File: config.mk
export PLATFORM = ihp-sg13g2
export DESIGN_NAME = path_sched
export DESIGN_NICKNAME = d
export VERILOG_FILES = /design/src/rtl/path_sched.sv
export SDC_FILE = /design/constraint.sdc
export NUM_CORES = 1
export LEC_CHECK = 0
export BUFFER_PORTS_ARGS = -buffer_cell sg13g2_buf_2
export CORE_ASPECT_RATIO = 1.4
export CORE_UTILIZATION = 53
export DETAILED_ROUTE_END_ITERATION = 8
export GPL_TIMING_DRIVEN = 0
export PLACE_DENSITY_LB_ADDON = 0.25
export REMOVE_ABC_BUFFERS = 1
export SLEW_MARGIN = 15
export SYNTH_ARGS = -nofsm -noshare
export SYNTH_HDL_FRONTEND = slang
export SYNTH_SLANG_ARGS = --single-unit
File: constraint.sdc
create_clock -name clk -period 3.1 [get_ports clk]
set_clock_uncertainty 0.15 [all_clocks]
set_input_delay 0.93 -clock clk [delete_from_list [all_inputs] [get_ports clk]]
set_output_delay 0.93 -clock clk [all_outputs]
set_load 0.005 [all_outputs]
File: src/rtl/path_sched.sv
// path_sched: job-level sequencer for the single-path Monte Carlo engine.
// Prefetches 8 epsilons per path, streams them to the engine and counts in-the-money final prices.
module path_sched #(
   parameter int NUM_OF_DAYS = 8,
   parameter int CNT_W       = 16
) (
   input  logic             clk,
   input  logic             rst,
   input  logic             job_start,
   input  logic [CNT_W-1:0] num_paths,
   input  logic [11:0]      strike,
   output logic             job_busy,
   output logic             job_done,
   output logic [CNT_W-1:0] itm_count,
   output logic [CNT_W-1:0] paths_done,
   input  logic             rng_valid,
   output logic             rng_ready,
   input  logic [12:0]      rng_eps,
   output logic             eng_start,
   output logic [12:0]      eng_eps,
   input  logic             eng_valid,
   input  logic [11:0]      eng_path,
   output logic             smp_valid,
   output logic [2:0]       smp_day,
   output logic [11:0]      smp_price
);

   typedef enum logic [2:0] {IDLE, FILL, ISSUE, COLLECT, DONE} state_t;

   state_t           state;
   logic [CNT_W-1:0] num_paths_q;
   logic [11:0]      strike_q;
   logic [12:0]      eps_buf [NUM_OF_DAYS];
   logic [2:0]       wr_idx;
   logic [2:0]       iss_idx;
   logic [2:0]       iss_nxt;
   logic [2:0]       day_cnt;
   logic [CNT_W-1:0] paths_nxt;

   always_comb begin
      iss_nxt   = iss_idx + 3'd1;
      paths_nxt = paths_done + 1'b1;
   end

   // Buffer holds no reset: its contents are only read after a full refill.
   always_ff @(posedge clk) begin
      if (state == FILL && rng_valid) eps_buf[wr_idx] <= rng_eps;
   end

   always_ff @(posedge clk or posedge rst) begin
      if (rst) begin
         state       <= IDLE;
         num_paths_q <= '0;
         strike_q    <= '0;
         wr_idx      <= '0;
         iss_idx     <= '0;
         day_cnt     <= '0;
         job_busy    <= 1'b0;
         job_done    <= 1'b0;
         itm_count   <= '0;
         paths_done  <= '0;
         rng_ready   <= 1'b0;
         eng_start   <= 1'b0;
         eng_eps     <= '0;
         smp_valid   <= 1'b0;
         smp_day     <= '0;
         smp_price   <= '0;
      end else begin
         smp_valid <= eng_valid;
         smp_price <= eng_path;
         smp_day   <= day_cnt;
         eng_start <= 1'b0;
         job_done  <= 1'b0;
         case (state)
            IDLE: begin
               if (job_start) begin
                  num_paths_q <= num_paths;
                  strike_q    <= strike;
                  itm_count   <= '0;
                  paths_done  <= '0;
                  wr_idx      <= '0;
                  day_cnt     <= '0;
                  job_busy    <= 1'b1;
                  if (num_paths == '0) begin
                     state    <= DONE;
                     job_done <= 1'b1;
                  end else begin
                     state     <= FILL;
                     rng_ready <= 1'b1;
                  end
               end
            end
            FILL: begin
               day_cnt <= '0;
               if (rng_valid) begin
                  wr_idx <= wr_idx + 3'd1;
                  if (wr_idx == 3'd7) begin
                     // Entry 0 is stable here, so the first epsilon launches with the start pulse.
                     state     <= ISSUE;
                     rng_ready <= 1'b0;
                     eng_start <= 1'b1;
                     eng_eps   <= eps_buf[3'd0];
                     iss_idx   <= '0;
                  end
               end
            end
            ISSUE: begin
               if (eng_valid) day_cnt <= day_cnt + 3'd1;
               if (iss_idx == 3'd7) begin
                  state   <= COLLECT;
                  eng_eps <= '0;
               end else begin
                  iss_idx <= iss_nxt;
                  eng_eps <= eps_buf[iss_nxt];
               end
            end
            COLLECT: begin
               if (eng_valid) begin
                  day_cnt <= day_cnt + 3'd1;
                  if (day_cnt == 3'd7) begin
                     paths_done <= paths_nxt;
                     if (eng_path > strike_q) itm_count <= itm_count + 1'b1;
                     if (paths_nxt == num_paths_q) begin
                        state    <= DONE;
                        job_done <= 1'b1;
                     end else begin
                        state     <= FILL;
                        rng_ready <= 1'b1;
                        wr_idx    <= '0;
                     end
                  end
               end
            end
            DONE: begin
               state    <= IDLE;
               job_busy <= 1'b0;
            end
            default: state <= IDLE;
         endcase
      end
   end

endmodule

File: ihp-sg13g2_excerpts/config.mk
# Excerpt of ihp-sg13g2/config.mk
# A value set with ?= is a default, which the design's own settings replace.
export DONT_USE_CELLS += \
sg13g2_lgcp_1 \
sg13g2_sighold \
sg13g2_slgcp_1 \
sg13g2_dfrbp_2
export IO_PLACER_V ?= Metal2
export IO_PLACER_H ?= Metal3
export CORE_MARGIN ?= 17.5
export PLACE_DENSITY ?= 0.65
export MIN_ROUTING_LAYER    ?= Metal2
export MAX_ROUTING_LAYER    ?= Metal5
File: ihp-sg13g2_excerpts/tech.lef
# Excerpt of ihp-sg13g2/lef/sg13g2_tech.lef
LAYER Metal1
  TYPE ROUTING ;
  DIRECTION HORIZONTAL ;
  PITCH 0.42 ;
  WIDTH 0.16 ;
END Metal1
LAYER Metal2
  TYPE ROUTING ;
  DIRECTION VERTICAL ;
  PITCH 0.48 ;
  WIDTH 0.20 ;
END Metal2
LAYER Metal3
  TYPE ROUTING ;
  DIRECTION HORIZONTAL ;
  PITCH 0.42 ;
  WIDTH 0.20 ;
END Metal3
LAYER Metal4
  TYPE ROUTING ;
  DIRECTION VERTICAL ;
  PITCH 0.48 ;
  WIDTH 0.20 ;
END Metal4
LAYER Metal5
  TYPE ROUTING ;
  DIRECTION HORIZONTAL ;
  PITCH 0.42 ;
  WIDTH 0.20 ;
END Metal5
# Excerpt of ihp-sg13g2/lef/sg13g2_stdcell.lef
SITE CoreSite
  CLASS CORE ;
  SIZE 0.48 BY 3.78 ;
END CoreSite
File: ihp-sg13g2_excerpts/setRC.tcl
# Excerpt of ihp-sg13g2/setRC.tcl
# Resistance in kohm and capacitance in pF, per um of wire. Final timing uses extracted values instead.
set_layer_rc -layer Metal2 -resistance 2.53519E-03 -capacitance 1.69121E-04
set_layer_rc -layer Metal3 -resistance 1.54329E-03 -capacitance 1.82832E-04
set_layer_rc -layer Metal4 -resistance 6.31424E-04 -capacitance 1.66454E-04
set_layer_rc -layer Metal5 -resistance 6.84051E-04 -capacitance 8.57431E-05
set_wire_rc -signal -resistance 2.07259E-03 -capacitance 1.73072E-04
set_wire_rc -clock -resistance 2.48603E-03 -capacitance 1.44812E-04
File: ihp-sg13g2_excerpts/cells.lib
/* Parts of the Liberty data used for synthesis and timing (excerpt, values as in the source).
   Cells: for some kinds of gate, the type with the most total area after synthesis of run 1. It
   also covers part of the worst setup path after synthesis of run 1. Delay tables are given for
   some arcs of that path, cut to the rows and columns near its slews and loads. Other cells,
   attributes and tables are omitted. */
/* ihp-sg13g2/lib/sg13g2_stdcell_typ_1p20V_25C.lib */
library (sg13g2_stdcell_typ_1p20V_25C) {
  delay_model : table_lookup;
  capacitive_load_unit (1,pf);
  leakage_power_unit : "1pW";
  time_unit : "1ns";
  voltage_unit : "1V";
  nom_temperature : 25;
  nom_voltage : 1.2;
  operating_conditions (sg13g2_stdcell_typ_1p20V_25C) {
    process : 1;
    temperature : 25;
    voltage : 1.2;
  }
  lu_table_template (TIMING_DELAY_7x7ds1) {
    variable_1 : input_net_transition;
    variable_2 : total_output_net_capacitance;
  }
  cell (sg13g2_a21oi_1) {
    area : 9.072;
    cell_leakage_power : 114.477;
    pin (Y) {
      direction : "output";
      function : "!((A1*A2)+B1)";
    }
    pin (A1) {
      direction : "input";
      capacitance : 0.00301392;
      rise_capacitance : 0.00298592;
      fall_capacitance : 0.00304192;
    }
    pin (A2) {
      direction : "input";
      capacitance : 0.00304949;
      rise_capacitance : 0.00309582;
      fall_capacitance : 0.00300316;
    }
    pin (B1) {
      direction : "input";
      capacitance : 0.00287829;
      rise_capacitance : 0.0029488;
      fall_capacitance : 0.00280779;
    }
  }
  cell (sg13g2_a21oi_2) {
    area : 14.5152;
    pin (Y) {
      direction : "output";
      function : "!((A1*A2)+B1)";
      timing () {
        related_pin : "A2";
        timing_sense : negative_unate;
        timing_type : combinational;
        cell_rise (TIMING_DELAY_7x7ds1) {
          index_1 ("0.0186, 0.0966, 0.174");
          index_2 ("0.001, 0.0468");
          values ( \
            "0.0509954, 0.185723", \
            "0.0785486, 0.218856", \
            "0.0945351, 0.246691" \
          );
        }
      }
    }
    pin (A1) {
      direction : "input";
      capacitance : 0.00581304;
      rise_capacitance : 0.00575811;
      fall_capacitance : 0.00586796;
    }
    pin (A2) {
      direction : "input";
      capacitance : 0.00608028;
      rise_capacitance : 0.00617136;
      fall_capacitance : 0.0059892;
    }
    pin (B1) {
      direction : "input";
      capacitance : 0.00564011;
      rise_capacitance : 0.00578165;
      fall_capacitance : 0.00549856;
    }
  }
  cell (sg13g2_buf_1) {
    area : 7.2576;
    cell_leakage_power : 110.317;
    pin (X) {
      direction : "output";
      function : "A";
    }
    pin (A) {
      direction : "input";
      capacitance : 0.00226339;
      rise_capacitance : 0.00229273;
      fall_capacitance : 0.00223405;
    }
  }
  cell (sg13g2_buf_4) {
    area : 14.5152;
    pin (X) {
      direction : "output";
      function : "A";
      timing () {
        related_pin : "A";
        timing_sense : positive_unate;
        timing_type : combinational;
        cell_fall (TIMING_DELAY_7x7ds1) {
          index_1 ("0.0186, 0.0966, 0.174");
          index_2 ("0.001, 0.0936");
          values ( \
            "0.0624446, 0.126646", \
            "0.0998451, 0.165055", \
            "0.124525, 0.191821" \
          );
        }
      }
    }
    pin (A) {
      direction : "input";
      capacitance : 0.00370215;
      rise_capacitance : 0.0038592;
      fall_capacitance : 0.00354511;
    }
  }
  cell (sg13g2_dfrbpq_1) {
    area : 48.9888;
    cell_leakage_power : 510.516;
    pin (Q) {
      direction : "output";
      function : "IQ";
    }
    pin (CLK) {
      direction : "input";
      capacitance : 0.00276968;
      rise_capacitance : 0.00296935;
      fall_capacitance : 0.00253673;
    }
    pin (D) {
      direction : "input";
      capacitance : 0.00141962;
      rise_capacitance : 0.00140953;
      fall_capacitance : 0.00142972;
    }
    pin (RESET_B) {
      direction : "input";
      capacitance : 0.00508666;
      rise_capacitance : 0.00509659;
      fall_capacitance : 0.00507838;
    }
    ff (IQ,IQN) {
      clear : "RESET_B'";
      clocked_on : "CLK";
      next_state : "D";
    }
  }
  cell (sg13g2_mux2_1) {
    area : 18.144;
    cell_leakage_power : 246.339;
    pin (X) {
      direction : "output";
      function : "(!S*A0)+(S*A1)";
    }
    pin (A0) {
      direction : "input";
      capacitance : 0.00278055;
      rise_capacitance : 0.00282301;
      fall_capacitance : 0.00273808;
    }
    pin (A1) {
      direction : "input";
      capacitance : 0.00288461;
      rise_capacitance : 0.0029269;
      fall_capacitance : 0.00284232;
    }
    pin (S) {
      direction : "input";
      capacitance : 0.00505031;
      rise_capacitance : 0.00509659;
      fall_capacitance : 0.00500403;
    }
  }
  cell (sg13g2_nand4_1) {
    area : 10.8864;
    pin (Y) {
      direction : "output";
      function : "!(A*B*C*D)";
      timing () {
        related_pin : "D";
        timing_sense : negative_unate;
        timing_type : combinational;
        cell_fall (TIMING_DELAY_7x7ds1) {
          index_1 ("0.0186, 0.0966");
          index_2 ("0.001, 0.0234");
          values ( \
            "0.0829563, 0.26089", \
            "0.108794, 0.289985" \
          );
        }
      }
    }
    pin (A) {
      direction : "input";
      capacitance : 0.00287103;
      rise_capacitance : 0.00290247;
      fall_capacitance : 0.00283958;
    }
    pin (B) {
      direction : "input";
      capacitance : 0.00301034;
      rise_capacitance : 0.00310698;
      fall_capacitance : 0.00291369;
    }
    pin (C) {
      direction : "input";
      capacitance : 0.00302907;
      rise_capacitance : 0.00313842;
      fall_capacitance : 0.00291972;
    }
    pin (D) {
      direction : "input";
      capacitance : 0.00299934;
      rise_capacitance : 0.00312127;
      fall_capacitance : 0.00287742;
    }
  }
  cell (sg13g2_o21ai_1) {
    area : 9.072;
    cell_leakage_power : 126.64;
    pin (Y) {
      direction : "output";
      function : "!((A1+A2)*B1)";
    }
    pin (A1) {
      direction : "input";
      capacitance : 0.00337155;
      rise_capacitance : 0.00346418;
      fall_capacitance : 0.00327892;
    }
    pin (A2) {
      direction : "input";
      capacitance : 0.0033406;
      rise_capacitance : 0.00352754;
      fall_capacitance : 0.00315366;
    }
    pin (B1) {
      direction : "input";
      capacitance : 0.00320963;
      rise_capacitance : 0.00329962;
      fall_capacitance : 0.00311964;
    }
  }
  cell (sg13g2_or4_1) {
    area : 14.5152;
    pin (X) {
      direction : "output";
      function : "(A+B+C+D)";
      timing () {
        related_pin : "D";
        timing_sense : positive_unate;
        timing_type : combinational;
        cell_fall (TIMING_DELAY_7x7ds1) {
          index_1 ("0.0186, 0.0966");
          index_2 ("0.001, 0.0234");
          values ( \
            "0.140717, 0.227439", \
            "0.166576, 0.253652" \
          );
        }
      }
    }
    pin (A) {
      direction : "input";
      capacitance : 0.00258785;
      rise_capacitance : 0.00260102;
      fall_capacitance : 0.00257468;
    }
    pin (B) {
      direction : "input";
      capacitance : 0.00249715;
      rise_capacitance : 0.00253225;
      fall_capacitance : 0.00246206;
    }
    pin (C) {
      direction : "input";
      capacitance : 0.00246439;
      rise_capacitance : 0.00251537;
      fall_capacitance : 0.00241342;
    }
    pin (D) {
      direction : "input";
      capacitance : 0.00238229;
      rise_capacitance : 0.00248657;
      fall_capacitance : 0.00227801;
    }
  }
}
After elaboration in Yosys (flattened, before gate mapping)
Memory sizes are Yosys's and may differ from the RTL's.
Index checks and enable logic that the tools add are counted.
Widths: inputs -> output; s select.
- output and inout bits: 65
- word-level logic and storage cells: 115
- register bits: 105
- memories kept: 1
- memory bits (writable): 104
- memories (memory ; depth ; bits a word ; read ports ; clocked after Yosys merged registers in ; write ports ; line ; source):
    eps_buf ; 8 ; 13 ; 2 ; 0 ; 1 ; 33 ; logic [12:0] eps_buf [NUM_OF_DAYS];
- equality and inequality tests: 19
- order comparisons: 1
- reduce and logical (&&, ||, !) cells: 19
- add/subtract/negate cells: 5
- muxes and demuxes: 54
- operators with widths (cell ; number):
    $mux 16 ; 6
    $pmux 16 s2 ; 2
    $mux 3 ; 17
    $mux 13 ; 3
    $add 16x1->16 const B ; 2
    $pmux 13 s2 ; 1
    $mux 1 ; 18
    $ne 2x2->1 const B ; 9
    $pmux 3 s3 ; 2
    $eq 16x16->1 ; 1
    $logic_not 16->1 ; 1
    $eq 3x3->1 const B ; 4
    $gt 12x12->1 ; 1
    $pmux 3 s4 ; 1
    $reduce_and 6->1 ; 2
    $add 3x1->3 const B ; 3
    $reduce_and 4->1 ; 2
    $reduce_and 8->1 ; 1
    $eq 3x2->1 const B ; 2
    $pmux 3 s2 ; 1
    $reduce_and 3->1 ; 2
    $reduce_bool 2->1 ; 3
    $reduce_bool 3->1 ; 2
    $reduce_and 5->1 ; 1
    other kinds (8) ; 11

Logic depth before layout (Yosys ltp)
Gate-level depths: netlist of run 1.
- depth after elaboration: 6
- gate-level depth with buffers: 10
- mapped depth without buffers: 8

Least setup slack after synthesis of run 1
No wires, ideal clock.
- kind: input -> register
- start: input port eng_valid
- end: memory eps_buf[0][0]
- setup slack: 757 ps
- buffers on the path: 2
- cell stages on the path: 9
- data arrival time: 2071 ps
- cell sequence: nand4_1 > mux2_1 > a21oi_2 > nor2_2 > or4_1 > buf_4 > nor3_2 > buf_8 > mux2_1
- RTL lines (item ; line ; source):
    start, declared ; 21 ; input logic eng_valid,
    end, declared ; 33 ;

Final worst setup path of run 1
- start: input port rng_valid
- end: register eng_eps[6]
- word-level cells in the longest chain between the ends: 2
- ends and longest elaborated chain (item ; line ; source):
    start, declared ; 16 ; input logic rng_valid,
    $ne 2x2->1 (no line) ; - ;
    $reduce_and 3->1 (no line) ; - ;
    end signal, assigned ; 102 ; eng_eps <= eps_buf[3'd0];
    end signal, assigned ; 114 ; eng_eps <= eps_buf[iss_nxt];
    end, declared ; 20 ; output logic [12:0] eng_eps,
No other way between the ends.
A chain may end at the register's enable or synchronous reset.

The excerpt's cells in the synthesized netlist of run 1
- cells by type (library cell ; number ; area (µm²)):
    dfrbpq_1 ; 209 ; 10238.7
    mux2_1 ; 148 ; 2685.3
    o21ai_1 ; 121 ; 1097.7
    buf_1 ; 64 ; 464.5
    a21oi_1 ; 46 ; 417.3
    nand4_1 ; 17 ; 185.1
    buf_4 ; 3 ; 43.5
    or4_1 ; 3 ; 43.5
    a21oi_2 ; 2 ; 29.0
    types not in the excerpt (30) ; 396 ; 4206.5
    all cells ; 1009 ; 19411.1

Worst setup path after synthesis of run 1, arc by arc
No wires, ideal clock.
- kind: input -> register
- input arrival: 0.9300 ns
- arc by arc (library cell ; timing arc ; transitions ; input transition (ns) ; fanout ; load (pF) ; arc delay (ns)):
    nand4_1 ; D -> Y ; rise -> fall ; 0.0000 ; 3 ; 0.0084 ; 0.1352
    mux2_1 ; A1 -> X ; fall -> fall ; 0.1339 ; 1 ; 0.0060 ; 0.1574
    a21oi_2 ; A2 -> Y ; fall -> rise ; 0.0467 ; 3 ; 0.0124 ; 0.0950
    nor2_2 ; B -> Y ; rise -> fall ; 0.0830 ; 4 ; 0.0110 ; 0.0554
    or4_1 ; D -> X ; fall -> fall ; 0.0417 ; 1 ; 0.0036 ; 0.1582
    buf_4 ; A -> X ; fall -> fall ; 0.0440 ; 5 ; 0.0247 ; 0.0911
    nor3_2 ; C -> Y ; fall -> rise ; 0.0344 ; 4 ; 0.0240 ; 0.1557
    buf_8 ; A -> X ; rise -> rise ; 0.1867 ; 10 ; 0.0510 ; 0.1417
    mux2_1 ; S -> X ; rise -> fall ; 0.0454 ; 1 ; 0.0014 ; 0.1513
- data arrival time: 2.0711 ns
- required time: 2.8279 ns
- setup slack: 0.7568 ns

==> results of run 1 <==
==> cell usage after synthesis (all sizes together), types with 6 or more instances <==
cell type	count
or2	6
nand2	28
and3	8
nor3	22
dfrbpq	209
a21oi	48
nor2	45
nand4	17
a22oi	30
nor2b	25
a21o	21
inv	50
buf	88
xnor2	14
mux2	148
o21ai	121
nor4	12
nand3	31
nand2b	37
and2	22
and4	12
==> final cells by class <==
| cell class | instances | share of cell area, % |
|---|---|---|
| tie | 104 | 3.38 |
| inverter | 50 | 1.41 |
| clock inverter | 1 | 0.0244 |
| multi-input combinational | 661 | 34.5 |
| clock buffer | 34 | 6.42 |
| timing repair buffer | 227 | 8.40 |
| sequential | 209 | 45.9 |
==> report_power, final <==
group,internal (mW),switching [mW]
registers,4.99,0.346
clock network,1.47,0.781
logic,1.16,1.23
==> path summary, 6_finish.rpt <==
check                                start         endpoint  slack, ns
worst min-delay path            day_cnt[2]       smp_day[2]       0.08
worst min register to register  day_cnt[2]       smp_day[2]       0.08
min in group asynchronous              rst       iss_idx[2]       0.88
worst max-delay path             rng_valid       eng_eps[6]       0.30
max in group asynchronous              rst  num_paths_q[13]       0.72
worst max register to register    state[2]       eng_eps[6]       0.53
==> flip-flops by register name (all words and copies together), names as in the netlist, 3 cells and up <==
signal	flops
strike_q	12
num_paths_q	16
state	3
smp_price	12
iss_idx	3
paths_done	16
eps_buf	104
wr_idx	3
day_cnt	3
smp_day	3
itm_count	16
eng_eps	13
==> cell families after synthesis <==
group                     synth area share, %
AOI/OAI and AO/OA                        11.2
DFF                                      52.7
and+or+nand+nor                          13.4
buffers and inverters                    7.54
xor gates and xnor gates                 1.27
other                                  0.0374
muxes                                    13.8
==> through the flow <==
step / setup TNS [ns] / util, % / std cells / instance area [sq um] / power (mW)
after CTS: 0 / 62.1 / 1286 / 22300 / 10.0
after global routing: 0 / 62.1 / 1286 / 22300 / 10.4
final: 0 / 62.1 / 1286 / 22300 / 9.98
after detailed placement: -10.45 / 58.0 / 1250 / 20900 / 7.74
after global placement: -93.19 / 55.9 / 1146 / 20100 / 7.58
after floorplan: 0 / - / 1024 / 19000 / 6.97
==> worst register-to-register path: cells and delay by family, from the launching register on <==
family          cells  stage delay [ns]
flops               1             0.19
compound gates      2             0.14
simple gates        5             0.70
buf+inv             7             1.26
==> layer usage <==
layer / track usage [%] / part of all wire [%]
Metal2: 26.1 / 56
Metal3: 14.5 / 42
Metal4: 0 / 2.6
Metal5: 0 / 0.0079
==> repair_timing <==
action / CTS / global route
setup buffers: 1 / 0
gates resized for setup: 1 / 2
pin swaps: 1 / 0
cloned: 0 / 0
endpoints found under the setup margin: 14 / 13
==> cell usage in the layout, fill, tap and decap left out <==
master | synthesis | final
sg13g2_or4_1 | 3 | 3
sg13g2_a21oi_2 | 2 | 2
sg13g2_nor2_2 | 1 | 1
sg13g2_mux2_1 | 148 | 148
sg13g2_nor2_1 | 44 | 44
sg13g2_dfrbpq_1 | 209 | 209
sg13g2_inv_1 | 47 | 48
sg13g2_or3_1 | 2 | 2
sg13g2_a22oi_1 | 30 | 30
sg13g2_and4_1 | 12 | 12
sg13g2_xnor2_1 | 14 | 14
sg13g2_buf_1 | 64 | 102
sg13g2_a221oi_1 | 2 | 2
sg13g2_nor4_2 | 1 | 1
sg13g2_a21o_1 | 21 | 21
sg13g2_nor3_2 | 7 | 7
sg13g2_buf_8 | 11 | 5
sg13g2_o21ai_1 | 121 | 121
sg13g2_nand2b_1 | 37 | 37
sg13g2_inv_2 | 1 | 1
sg13g2_a21oi_1 | 46 | 46
sg13g2_nand3b_1 | 4 | 4
sg13g2_and2_1 | 22 | 22
sg13g2_xor2_1 | 3 | 3
sg13g2_inv_16 | 1 | 1
sg13g2_nand3_1 | 31 | 31
sg13g2_buf_16 | 8 | 29
sg13g2_nor4_1 | 11 | 11
sg13g2_nor3_1 | 15 | 15
sg13g2_tiehi | 1 | 104
sg13g2_nor2b_1 | 25 | 25
sg13g2_buf_2 | 2 | 125
sg13g2_nand4_1 | 17 | 17
sg13g2_or2_1 | 6 | 6
sg13g2_inv_8 | 1 | 1
sg13g2_and3_2 | 4 | 4
sg13g2_nand2_1 | 28 | 28
sg13g2_and3_1 | 4 | 4
==> impl_metrics.xml, run 1 <==
<?xml version="1.0" encoding="UTF-8"?>
<metrics>
  <group name="setup_path">
    <metric name="arrival_time_at_the_worst_endpoint" unit="ns">2.83</metric>
    <metric name="cp_slowest_stage_delay" unit="ns">0.25</metric>
    <metric name="critical-path-top-cell-by-count" unit="">sg13g2_buf_2</metric>
    <metric name="timing.reg2reg.worst_path_depth" unit="">14</metric>
    <metric name="worst-path-buf-inv" unit="">8</metric>
    <metric name="crit_type" unit="">in -&gt; reg</metric>
    <metric name="critical_path_peak_fanout" unit="">8</metric>
    <metric name="cp_top_family" unit="">buffers and inverters</metric>
    <metric name="worstSetupStartpointType" unit="">input pin</metric>
    <metric name="crit_end_element" unit="">flop</metric>
    <metric name="worstPathRequired" unit="ns">3.13</metric>
    <metric name="critical_path.slowest_cell" unit="">sg13g2_buf_2</metric>
    <metric name="critical_path_depth_in_cells" unit="">14</metric>
    <metric name="cp_cell_sequence" unit="">buf_2 -&gt; inv_1 -&gt; nor4_2 -&gt; nand3_1 -&gt; buf_1 -&gt; buf_2 -&gt; inv_16 -&gt; buf_2 -&gt; buf_2 -&gt; nor2_1 -&gt; buf_1 -&gt; nand2b_1 -&gt; o21ai_1 -&gt; a21oi_1</metric>
  </group>
  <group name="clocking">
    <metric name="htree_num_levels" unit="">2</metric>
    <metric name="cts-buffers-inserted" unit="">32</metric>
    <metric name="cts_sinks" unit="">209</metric>
    <metric name="clock_slew_seen_by_the_registers_of_the_worst_setup_and_hold_paths" unit="ns">0.03</metric>
    <metric name="cts_tree" unit="">built</metric>
    <metric name="cts.root.buffer_cell" unit="">sg13g2_buf_8</metric>
    <metric name="worst_skew_pair_latency" unit="ns">0.31</metric>
    <metric name="clock_tree.buffer_depth" unit="">3</metric>
    <metric name="cts_hold_buffers" unit="">0</metric>
  </group>
  <group name="detailed_routing">
    <metric name="drt_pass1_iterations" unit="">4</metric>
    <metric name="metal2_routed_wirelength_after_detailed_routing" unit="mm">21.3</metric>
    <metric name="routed_metal3_length" unit="mm">15.8</metric>
    <metric name="route.detailed.wl_per_inst" unit="microns">29.6</metric>
    <metric name="number_of_drc_violations_after_detailed_routing_iteration_0" unit="">422</metric>
    <metric name="metal4_wirelength" unit="microns">981</metric>
    <metric name="antenna_left" unit="">0</metric>
    <metric name="num_vias" unit="">7932</metric>
    <metric name="drc_errors" unit="">0</metric>
    <metric name="via_per_inst" unit="">6.17</metric>
    <metric name="totalWireLength" unit="mm">38.0</metric>
  </group>
  <group name="synthesis">
    <metric name="synth_largest_type_area_fraction" unit="%">52.7</metric>
    <metric name="synth_sequential_area_ratio" unit="%">52.7</metric>
    <metric name="synthesis.area" unit="sq um">19400</metric>
    <metric name="synthDominantAreaCellType" unit="">sg13g2_dfrbpq_1</metric>
    <metric name="dominantRegCellSynth" unit="">sg13g2_dfrbpq_1</metric>
    <metric name="synth_top_cells_by_area" unit="">sg13g2_dfrbpq_1, sg13g2_mux2_1, sg13g2_o21ai_1</metric>
    <metric name="synthCells" unit="">1009</metric>
    <metric name="netlist-cell-type-count" unit="">39</metric>
    <metric name="ys_ff_latch" unit="">209</metric>
    <metric name="yosys_warnings" unit="">1</metric>
    <metric name="synth.avg_cell_area" unit="sq um">19.2</metric>
  </group>
  <group name="timing">
    <metric name="worst_hold_margin" unit="ns">0.0765</metric>
    <metric name="fin_ws" unit="ns">0.295</metric>
    <metric name="setup_violations" unit="">0</metric>
    <metric name="final.period_utilization" unit="%">90.5</metric>
    <metric name="grt_setup_unrepaired" unit="">false</metric>
    <metric name="max_slew_violation_count" unit="">0</metric>
    <metric name="pins_over_their_fanout_limit" unit="">0</metric>
    <metric name="timing.fmax" unit="MHz">357</metric>
    <metric name="min_period" unit="ns">2.80</metric>
    <metric name="hold_viol" unit="">0</metric>
    <metric name="slew_headroom" unit="%">85.0</metric>
    <metric name="worst_slew_pin_slew" unit="ns">0.376</metric>
  </group>
  <group name="cells_and_area">
    <metric name="layout-drive-gt1-share" unit="%">13.8</metric>
    <metric name="layout-area-overhead-vs-synth" unit="%">15.0</metric>
    <metric name="multiInputGateArea" unit="sq um">7700</metric>
    <metric name="register_area" unit="sq um">10200</metric>
    <metric name="insertedDiodeCount" unit="">0</metric>
    <metric name="n_fill_cell" unit="">1783</metric>
    <metric name="nets" unit="">1343</metric>
  </group>
  <group name="run">
    <metric name="cap_viol_max_count" unit="">0</metric>
  </group>
  <group name="floorplanning">
    <metric name="initial_utilization" unit="%">54.0</metric>
    <metric name="floorplan.tapcells" unit="">0</metric>
    <metric name="io_pins" unit="">123</metric>
    <metric name="die-width" unit="microns">197</metric>
    <metric name="rows" unit="">59</metric>
    <metric name="core_area" unit="sq um">36000</metric>
    <metric name="fp.dieArea" unit="sq um">51400</metric>
    <metric name="die_y" unit="microns">261</metric>
  </group>
  <group name="place">
    <metric name="placement.setup.worst_slack" unit="ns">-0.653</metric>
    <metric name="dp_hpwl" unit="mm">28.9</metric>
    <metric name="numPortBuffers" unit="">122</metric>
    <metric name="place_congestion" unit="">0.527</metric>
  </group>
  <group name="outcome">
    <metric name="run_status" unit="">finished clean</metric>
  </group>
  <group name="pwr">
    <metric name="power_leakage" unit="nW">998</metric>
    <metric name="cellPowerDensity" unit="nW/um^2">447</metric>
    <metric name="vdd_drop_max" unit="uV">4860</metric>
  </group>
  <group name="global_routing">
    <metric name="grt_antenna_before_repair" unit="">0</metric>
    <metric name="first_global_vias" unit="">8202</metric>
    <metric name="grt_usage" unit="%">9.83</metric>
    <metric name="grt-ovfl-total" unit="">0</metric>
    <metric name="wire_length_of_the_first_global_routing_pass" unit="mm">58.8</metric>
    <metric name="grt_start_max_net_pins" unit="">9</metric>
  </group>
  <group name="hold_path">
    <metric name="hold_path.class" unit="">reg -&gt; reg</metric>
    <metric name="whs_path_depth" unit="">0</metric>
  </group>
</metrics>
No activity file was read; power rests on OpenSTA's default activity.
==> run 2: changes to the inputs <==
--- a/config.mk
+++ b/config.mk
@@ -6,8 +6,10 @@
 export NUM_CORES = 1
 export LEC_CHECK = 0
 export BUFFER_PORTS_ARGS = -buffer_cell sg13g2_buf_2
+export CELL_PAD_IN_SITES_DETAIL_PLACEMENT = 1
+export CELL_PAD_IN_SITES_GLOBAL_PLACEMENT = 2
 export CORE_ASPECT_RATIO = 1.4
-export CORE_UTILIZATION = 53
+export CORE_UTILIZATION = 37
 export DETAILED_ROUTE_END_ITERATION = 8
 export GPL_TIMING_DRIVEN = 0
 export PLACE_DENSITY_LB_ADDON = 0.25
==> run 2 against run 1 <==
  * Sequential share of layout area is essentially flat
  * Wire length grew 12%
  * Design area is essentially flat
  * Critical path type unchanged
  * Largest cell class unchanged
  * Largest power group unchanged
==> impl_metrics.xml, run 2 (synthesis results as in run 1) <==
<?xml version="1.0" encoding="UTF-8"?>
<metrics>
  <group name="place">
    <metric name="place_congestion" unit="">0.539</metric>
    <metric name="placement.setup.worst_slack" unit="ns">-0.399</metric>
    <metric name="dp_hpwl" unit="mm">32.9</metric>
    <metric name="numPortBuffers" unit="">122</metric>
  </group>
  <group name="pwr">
    <metric name="power_leakage" unit="nW">1860</metric>
    <metric name="cellPowerDensity" unit="nW/um^2">451</metric>
    <metric name="vdd_drop_max" unit="uV">7740</metric>
  </group>
  <group name="timing">
    <metric name="max_slew_violation_count" unit="">0</metric>
    <metric name="setup_violations" unit="">0</metric>
    <metric name="worst_hold_margin" unit="ns">0.0831</metric>
    <metric name="timing.fmax" unit="MHz">350</metric>
    <metric name="min_period" unit="ns">2.85</metric>
    <metric name="worst_slew_pin_slew" unit="ns">0.387</metric>
    <metric name="hold_viol" unit="">0</metric>
    <metric name="final.period_utilization" unit="%">92.1</metric>
    <metric name="slew_headroom" unit="%">84.6</metric>
    <metric name="fin_ws" unit="ns">0.246</metric>
    <metric name="grt_setup_unrepaired" unit="">false</metric>
    <metric name="pins_over_their_fanout_limit" unit="">0</metric>
  </group>
  <group name="setup_path">
    <metric name="crit_type" unit="">in -&gt; reg</metric>
    <metric name="arrival_time_at_the_worst_endpoint" unit="ns">2.88</metric>
    <metric name="worstSetupStartpointType" unit="">input pin</metric>
    <metric name="crit_end_element" unit="">flop</metric>
    <metric name="worstPathRequired" unit="ns">3.13</metric>
    <metric name="critical_path_peak_fanout" unit="">8</metric>
  </group>
  <group name="clocking">
    <metric name="cts_hold_buffers" unit="">0</metric>
    <metric name="clock_tree.buffer_depth" unit="">3</metric>
    <metric name="worst_skew_pair_latency" unit="ns">0.31</metric>
    <metric name="htree_num_levels" unit="">2</metric>
    <metric name="cts.root.buffer_cell" unit="">sg13g2_buf_8</metric>
    <metric name="cts_sinks" unit="">209</metric>
    <metric name="clock_slew_seen_by_the_registers_of_the_worst_setup_and_hold_paths" unit="ns">0.03</metric>
    <metric name="cts_tree" unit="">built</metric>
    <metric name="cts-buffers-inserted" unit="">32</metric>
  </group>
  <group name="detailed_routing">
    <metric name="drt_pass1_iterations" unit="">4</metric>
    <metric name="antenna_left" unit="">0</metric>
    <metric name="drc_errors" unit="">0</metric>
    <metric name="num_vias" unit="">7902</metric>
    <metric name="totalWireLength" unit="mm">42.8</metric>
    <metric name="via_per_inst" unit="">6.15</metric>
    <metric name="route.detailed.wl_per_inst" unit="microns">33.3</metric>
    <metric name="number_of_drc_violations_after_detailed_routing_iteration_0" unit="">352</metric>
  </group>
  <group name="global_routing">
    <metric name="grt-ovfl-total" unit="">0</metric>
    <metric name="wire_length_of_the_first_global_routing_pass" unit="mm">64.5</metric>
    <metric name="grt_antenna_before_repair" unit="">0</metric>
    <metric name="grt_usage" unit="%">8.09</metric>
    <metric name="grt_start_max_net_pins" unit="">9</metric>
    <metric name="first_global_vias" unit="">8658</metric>
  </group>
  <group name="cells_and_area">
    <metric name="most_frequent_standard_cell_in_the_layout_excluding_fill_and_tap_cells" unit="">sg13g2_dfrbpq_1</metric>
    <metric name="top_register" unit="">eps_buf</metric>
    <metric name="nets" unit="">1342</metric>
    <metric name="largest_register_ffs" unit="">104</metric>
    <metric name="final_core_util" unit="%">43.1</metric>
    <metric name="layout-area-overhead-vs-synth" unit="%">14.9</metric>
    <metric name="layout_common_cells" unit="">sg13g2_dfrbpq_1, sg13g2_mux2_1, sg13g2_buf_2</metric>
    <metric name="n_fill_cell" unit="">3472</metric>
    <metric name="layout-drive-gt1-share" unit="%">13.6</metric>
    <metric name="insertedDiodeCount" unit="">0</metric>
  </group>
  <group name="hold_path">
    <metric name="hold_path.class" unit="">reg -&gt; reg</metric>
  </group>
  <group name="floorplanning">
    <metric name="die_y" unit="microns">306</metric>
    <metric name="die-width" unit="microns">229</metric>
    <metric name="initial_utilization" unit="%">37.5</metric>
    <metric name="floorplan.tapcells" unit="">0</metric>
    <metric name="core_area" unit="sq um">51800</metric>
    <metric name="fp.dieArea" unit="sq um">70000</metric>
    <metric name="rows" unit="">71</metric>
    <metric name="io_pins" unit="">123</metric>
  </group>
  <group name="run">
    <metric name="cap_viol_max_count" unit="">0</metric>
  </group>
  <group name="outcome">
    <metric name="run_status" unit="">finished clean</metric>
  </group>
</metrics>
==> run 2: cell types whose count changed in the layout (fill, tap and decap cells not counted), sizes merged <==
cell / delta
buf: -1
==> run 2: area by class of cell <==
type	instances	area, sq um	area share [%]
flip-flops and latches	209	10200	45.9
repair buffers	226	1860	8.35
clock inverters	1	5.44	0.0244
clock buffers	34	1430	6.42
inverters	50	316	1.41
multi-input cells	661	7700	34.5
tie cells	104	755	3.38
==> run 2: path summary, 6_finish.rpt <==
kind                       cells after the start  slack [ns]       start             to
max                                           13        0.25   rng_valid     eng_eps[5]
min                                            0        0.08  day_cnt[2]     smp_day[2]
max reg2reg                                   13        0.38    state[1]     eng_eps[5]
min reg2reg                                    0        0.08  day_cnt[2]     smp_day[2]
max in group asynchronous                      7        0.95         rst  smp_price[11]
min in group asynchronous                      3        0.84         rst     smp_day[0]
==> run 2: repair_timing <==
item,CTS,global route
endpoints found under the setup margin,17,20
setup buffers,0,1
gates resized for setup,1,0
pin swaps,0,1
==> run 2: critical path, cell delays in order <==
cell and delay (ns):
sg13g2_buf_2 0.05, sg13g2_inv_1 0.07, sg13g2_nor4_2 0.21, sg13g2_nand3_1 0.16
sg13g2_buf_1 0.27, sg13g2_buf_2 0.26, sg13g2_inv_16 0.05, sg13g2_buf_1 0.29
sg13g2_nor2_1 0.15, sg13g2_buf_1 0.21, sg13g2_nand2b_1 0.08, sg13g2_o21ai_1 0.06
sg13g2_a21oi_1 0.08
==> run 2: where the power goes <==
group | switching (mW) | internal [mW]
combinational | 1.29 | 1.16
clock | 0.809 | 1.47
sequential | 0.343 | 4.99
==> run 2: routing by layer <==
metal	global-route usage (%)	wire (microns)	vias up
Metal5	0	0	-
Metal4	0.0184	609	0
Metal3	12.7	18600	89
Metal2	20.3	23500	3672
Metal1	-	-	4141
==> run 2: stage by stage <==
step	total power, mW	instances	TNS, ns	cell area (sq um)
2_1_floorplan	6.97	1024	0	19000
3_3_place_gp	7.68	1146	-119.70	20100
3_5_place_dp	7.82	1249	-7.63	20900
4_1_cts	10.1	1284	0	22300
5_1_grt	10.6	1285	0	22300
6_report	10.1	1285	0	22300
==> run 3: changes to the inputs <==
--- a/config.mk
+++ b/config.mk
@@ -6,7 +6,7 @@
 export NUM_CORES = 1
 export LEC_CHECK = 0
 export BUFFER_PORTS_ARGS = -buffer_cell sg13g2_buf_2
-export CELL_PAD_IN_SITES_DETAIL_PLACEMENT = 1
+export CELL_PAD_IN_SITES_DETAIL_PLACEMENT = 0
 export CELL_PAD_IN_SITES_GLOBAL_PLACEMENT = 2
 export CORE_ASPECT_RATIO = 1.4
 export CORE_UTILIZATION = 37
==> run 3 against run 2 <==
  * Hold slack got worse by 0.0024 ns
  * Sequential share of layout area unchanged
  * Sequential cell count unchanged
  * Critical endpoint is now eng_eps[11]
  * Largest cell class unchanged
==> impl_metrics.xml, run 3 (synthesis results as in run 1) <==
<?xml version="1.0" encoding="UTF-8"?>
<metrics>
  <group name="clocking">
    <metric name="cts-buffers-inserted" unit="">32</metric>
    <metric name="htree_num_levels" unit="">2</metric>
    <metric name="cts.root.buffer_cell" unit="">sg13g2_buf_8</metric>
    <metric name="cts_tree" unit="">built</metric>
    <metric name="cts_sinks" unit="">209</metric>
    <metric name="clock_slew_seen_by_the_registers_of_the_worst_setup_and_hold_paths" unit="ns">0.03</metric>
    <metric name="cts_hold_buffers" unit="">0</metric>
    <metric name="clock_tree.buffer_depth" unit="">3</metric>
    <metric name="worst_skew_pair_latency" unit="ns">0.31</metric>
  </group>
  <group name="setup_path">
    <metric name="arrival_time_at_the_worst_endpoint" unit="ns">2.83</metric>
    <metric name="worstReg2RegStart" unit="">state[1]</metric>
    <metric name="critical_path_peak_fanout" unit="">8</metric>
    <metric name="critical_path.reg2reg.endpoint" unit="">eng_eps[11]</metric>
    <metric name="cp_cell_sequence" unit="">buf_2 -&gt; inv_1 -&gt; nor4_2 -&gt; nand3_1 -&gt; buf_1 -&gt; buf_2 -&gt; inv_16 -&gt; buf_1 -&gt; nor2_1 -&gt; buf_1 -&gt; nand2b_1 -&gt; o21ai_1 -&gt; a21oi_1</metric>
    <metric name="worst-path-buf-inv" unit="">7</metric>
    <metric name="timing.reg2reg.worst_path_depth" unit="">13</metric>
    <metric name="critical_path.slowest_cell" unit="">sg13g2_buf_1</metric>
    <metric name="cp_top_family" unit="">buffers and inverters</metric>
    <metric name="worstSetupStartpointType" unit="">input pin</metric>
    <metric name="crit_type" unit="">in -&gt; reg</metric>
    <metric name="critical-path-top-cell-by-count" unit="">sg13g2_buf_1</metric>
    <metric name="crit_end_element" unit="">flop</metric>
    <metric name="cp_slowest_stage_delay" unit="ns">0.28</metric>
    <metric name="worstPathRequired" unit="ns">3.13</metric>
    <metric name="worst-r2r-setup-slack" unit="ns">0.42</metric>
  </group>
  <group name="cells_and_area">
    <metric name="insertedDiodeCount" unit="">0</metric>
    <metric name="layout-area-overhead-vs-synth" unit="%">14.9</metric>
    <metric name="largest_register_ffs" unit="">104</metric>
    <metric name="most_frequent_standard_cell_in_the_layout_excluding_fill_and_tap_cells" unit="">sg13g2_dfrbpq_1</metric>
    <metric name="nets" unit="">1342</metric>
    <metric name="top_register" unit="">eps_buf</metric>
    <metric name="multiInputGateArea" unit="sq um">7700</metric>
    <metric name="layout-drive-gt1-share" unit="%">13.6</metric>
    <metric name="final_area" unit="sq um">22300</metric>
    <metric name="register_area" unit="sq um">10200</metric>
    <metric name="layout_common_cells" unit="">sg13g2_dfrbpq_1, sg13g2_mux2_1, sg13g2_buf_2</metric>
    <metric name="n_fill_cell" unit="">3132</metric>
  </group>
  <group name="floorplanning">
    <metric name="rows" unit="">71</metric>
    <metric name="core_area" unit="sq um">51800</metric>
    <metric name="die_y" unit="microns">306</metric>
    <metric name="die-width" unit="microns">229</metric>
    <metric name="initial_utilization" unit="%">37.5</metric>
    <metric name="floorplan.tapcells" unit="">0</metric>
    <metric name="io_pins" unit="">123</metric>
    <metric name="fp.dieArea" unit="sq um">70000</metric>
  </group>
  <group name="timing">
    <metric name="grt_setup_unrepaired" unit="">false</metric>
    <metric name="worst_slew_pin_slew" unit="ns">0.407</metric>
    <metric name="slew_headroom" unit="%">83.8</metric>
    <metric name="setup_violations" unit="">0</metric>
    <metric name="final.period_utilization" unit="%">90.2</metric>
    <metric name="hold_viol" unit="">0</metric>
    <metric name="pins_over_their_fanout_limit" unit="">0</metric>
    <metric name="timing.fmax" unit="MHz">358</metric>
    <metric name="fin_ws" unit="ns">0.305</metric>
    <metric name="max_slew_violation_count" unit="">0</metric>
    <metric name="min_period" unit="ns">2.80</metric>
  </group>
  <group name="place">
    <metric name="place_congestion" unit="">0.539</metric>
    <metric name="post_dp_cell_area" unit="sq um">20900</metric>
    <metric name="dp_hpwl" unit="mm">31.5</metric>
    <metric name="placement.setup.worst_slack" unit="ns">-0.366</metric>
    <metric name="numPortBuffers" unit="">122</metric>
  </group>
  <group name="hold_path">
    <metric name="min_to" unit="">smp_day[2]</metric>
    <metric name="hold_path.class" unit="">reg -&gt; reg</metric>
    <metric name="timing.hold.worst.start" unit="">day_cnt[2]</metric>
    <metric name="whs_path_depth" unit="">0</metric>
  </group>
  <group name="detailed_routing">
    <metric name="route.detailed.wl_per_inst" unit="microns">32.2</metric>
    <metric name="number_of_drc_violations_after_detailed_routing_iteration_0" unit="">338</metric>
    <metric name="drc_errors" unit="">0</metric>
    <metric name="num_vias" unit="">7839</metric>
    <metric name="via_per_inst" unit="">6.10</metric>
    <metric name="drt_pass1_iterations" unit="">4</metric>
    <metric name="antenna_left" unit="">0</metric>
    <metric name="totalWireLength" unit="mm">41.4</metric>
  </group>
  <group name="global_routing">
    <metric name="wire_length_of_the_first_global_routing_pass" unit="mm">61.9</metric>
    <metric name="first_global_vias" unit="">8385</metric>
    <metric name="grt_start_max_net_pins" unit="">9</metric>
    <metric name="grt_antenna_before_repair" unit="">0</metric>
    <metric name="grt_usage" unit="%">7.82</metric>
    <metric name="grt-ovfl-total" unit="">0</metric>
  </group>
  <group name="outcome">
    <metric name="run_status" unit="">finished clean</metric>
  </group>
  <group name="pwr">
    <metric name="power_leakage" unit="nW">1970</metric>
    <metric name="cellPowerDensity" unit="nW/um^2">449</metric>
    <metric name="vdd_drop_max" unit="uV">8940</metric>
  </group>
  <group name="run">
    <metric name="cap_viol_max_count" unit="">0</metric>
  </group>
</metrics>
==> run 3: cell counts in the layout (fill, tap and decap cells not counted) <==
Identical to the previous run, type by type.
==> run 3: timing repair <==
action / in CTS / in global routing
setup endpoints to repair: 9 / 20
resized for setup: 1 / 0
pin swaps: 0 / 1
setup buffers: 0 / 1
==> run 3: layout make-up <==
class / instances / area share [%]
clock buffers: 34 / 6.42
multi-input cells: 661 / 34.5
tie cells: 104 / 3.38
repair buffers: 226 / 8.35
clock inverters: 1 / 0.0244
flip-flops and latches: 209 / 45.9
inverters: 50 / 1.41
==> run 3: report_power, final <==
group | internal [mW] | switching (mW)
combinational | 1.16 | 1.25
clock | 1.47 | 0.814
sequential | 4.99 | 0.340
total | 7.62 | 2.41
==> run 3: routing by layer <==
layer	global-route usage, %	vias to the layer above	routed length [microns]
Metal1	-	4151	-
Metal2	19.3	3585	22300
Metal3	12.6	98	18400
Metal4	0	5	671
Metal5	0	-	49
==> run 3: worst reg2reg max path, stage by stage, from the launching register on <==
cell             delay (ns)
sg13g2_dfrbpq_1        0.19
sg13g2_buf_1           0.19
sg13g2_buf_1           0.20
sg13g2_nor4_2          0.24
sg13g2_nand3_1         0.15
sg13g2_buf_1           0.25
sg13g2_buf_2           0.24
sg13g2_inv_16          0.05
sg13g2_buf_1           0.28
sg13g2_nor2_1          0.16
sg13g2_buf_1           0.22
sg13g2_nand2b_1        0.09
sg13g2_o21ai_1         0.06
sg13g2_a21oi_1         0.07
==> run 3: worst max path at each step <==
stage	start	to	slack (ns)	cells past startpoint
after floorplan	rst	day_cnt[0]	0.007	1
after global placement	rst	paths_done[0]	-1.08	2
after detailed placement	rng_valid	eng_eps[9]	-0.37	13
after CTS	rng_valid	eng_eps[10]	0.08	13
after global routing	rng_valid	eng_eps[8]	0.12	13
final	rng_valid	eng_eps[11]	0.30	13
==> run 3: through the flow <==
step	utilization, %	TNS, ns	hold slack [ns]	power (mW)	cells
finish	43.1	0	0.0806	10.0	1285
global route	43.1	0	0.0915	10.5	1285
CTS	43.1	0	0.0833	10.1	1284
detailed placement	40.3	-7.04	0.0740	7.79	1249
global placement	38.8	-119.70	0.0759	7.68	1146
floorplan	-	0	0.0624	6.97	1024
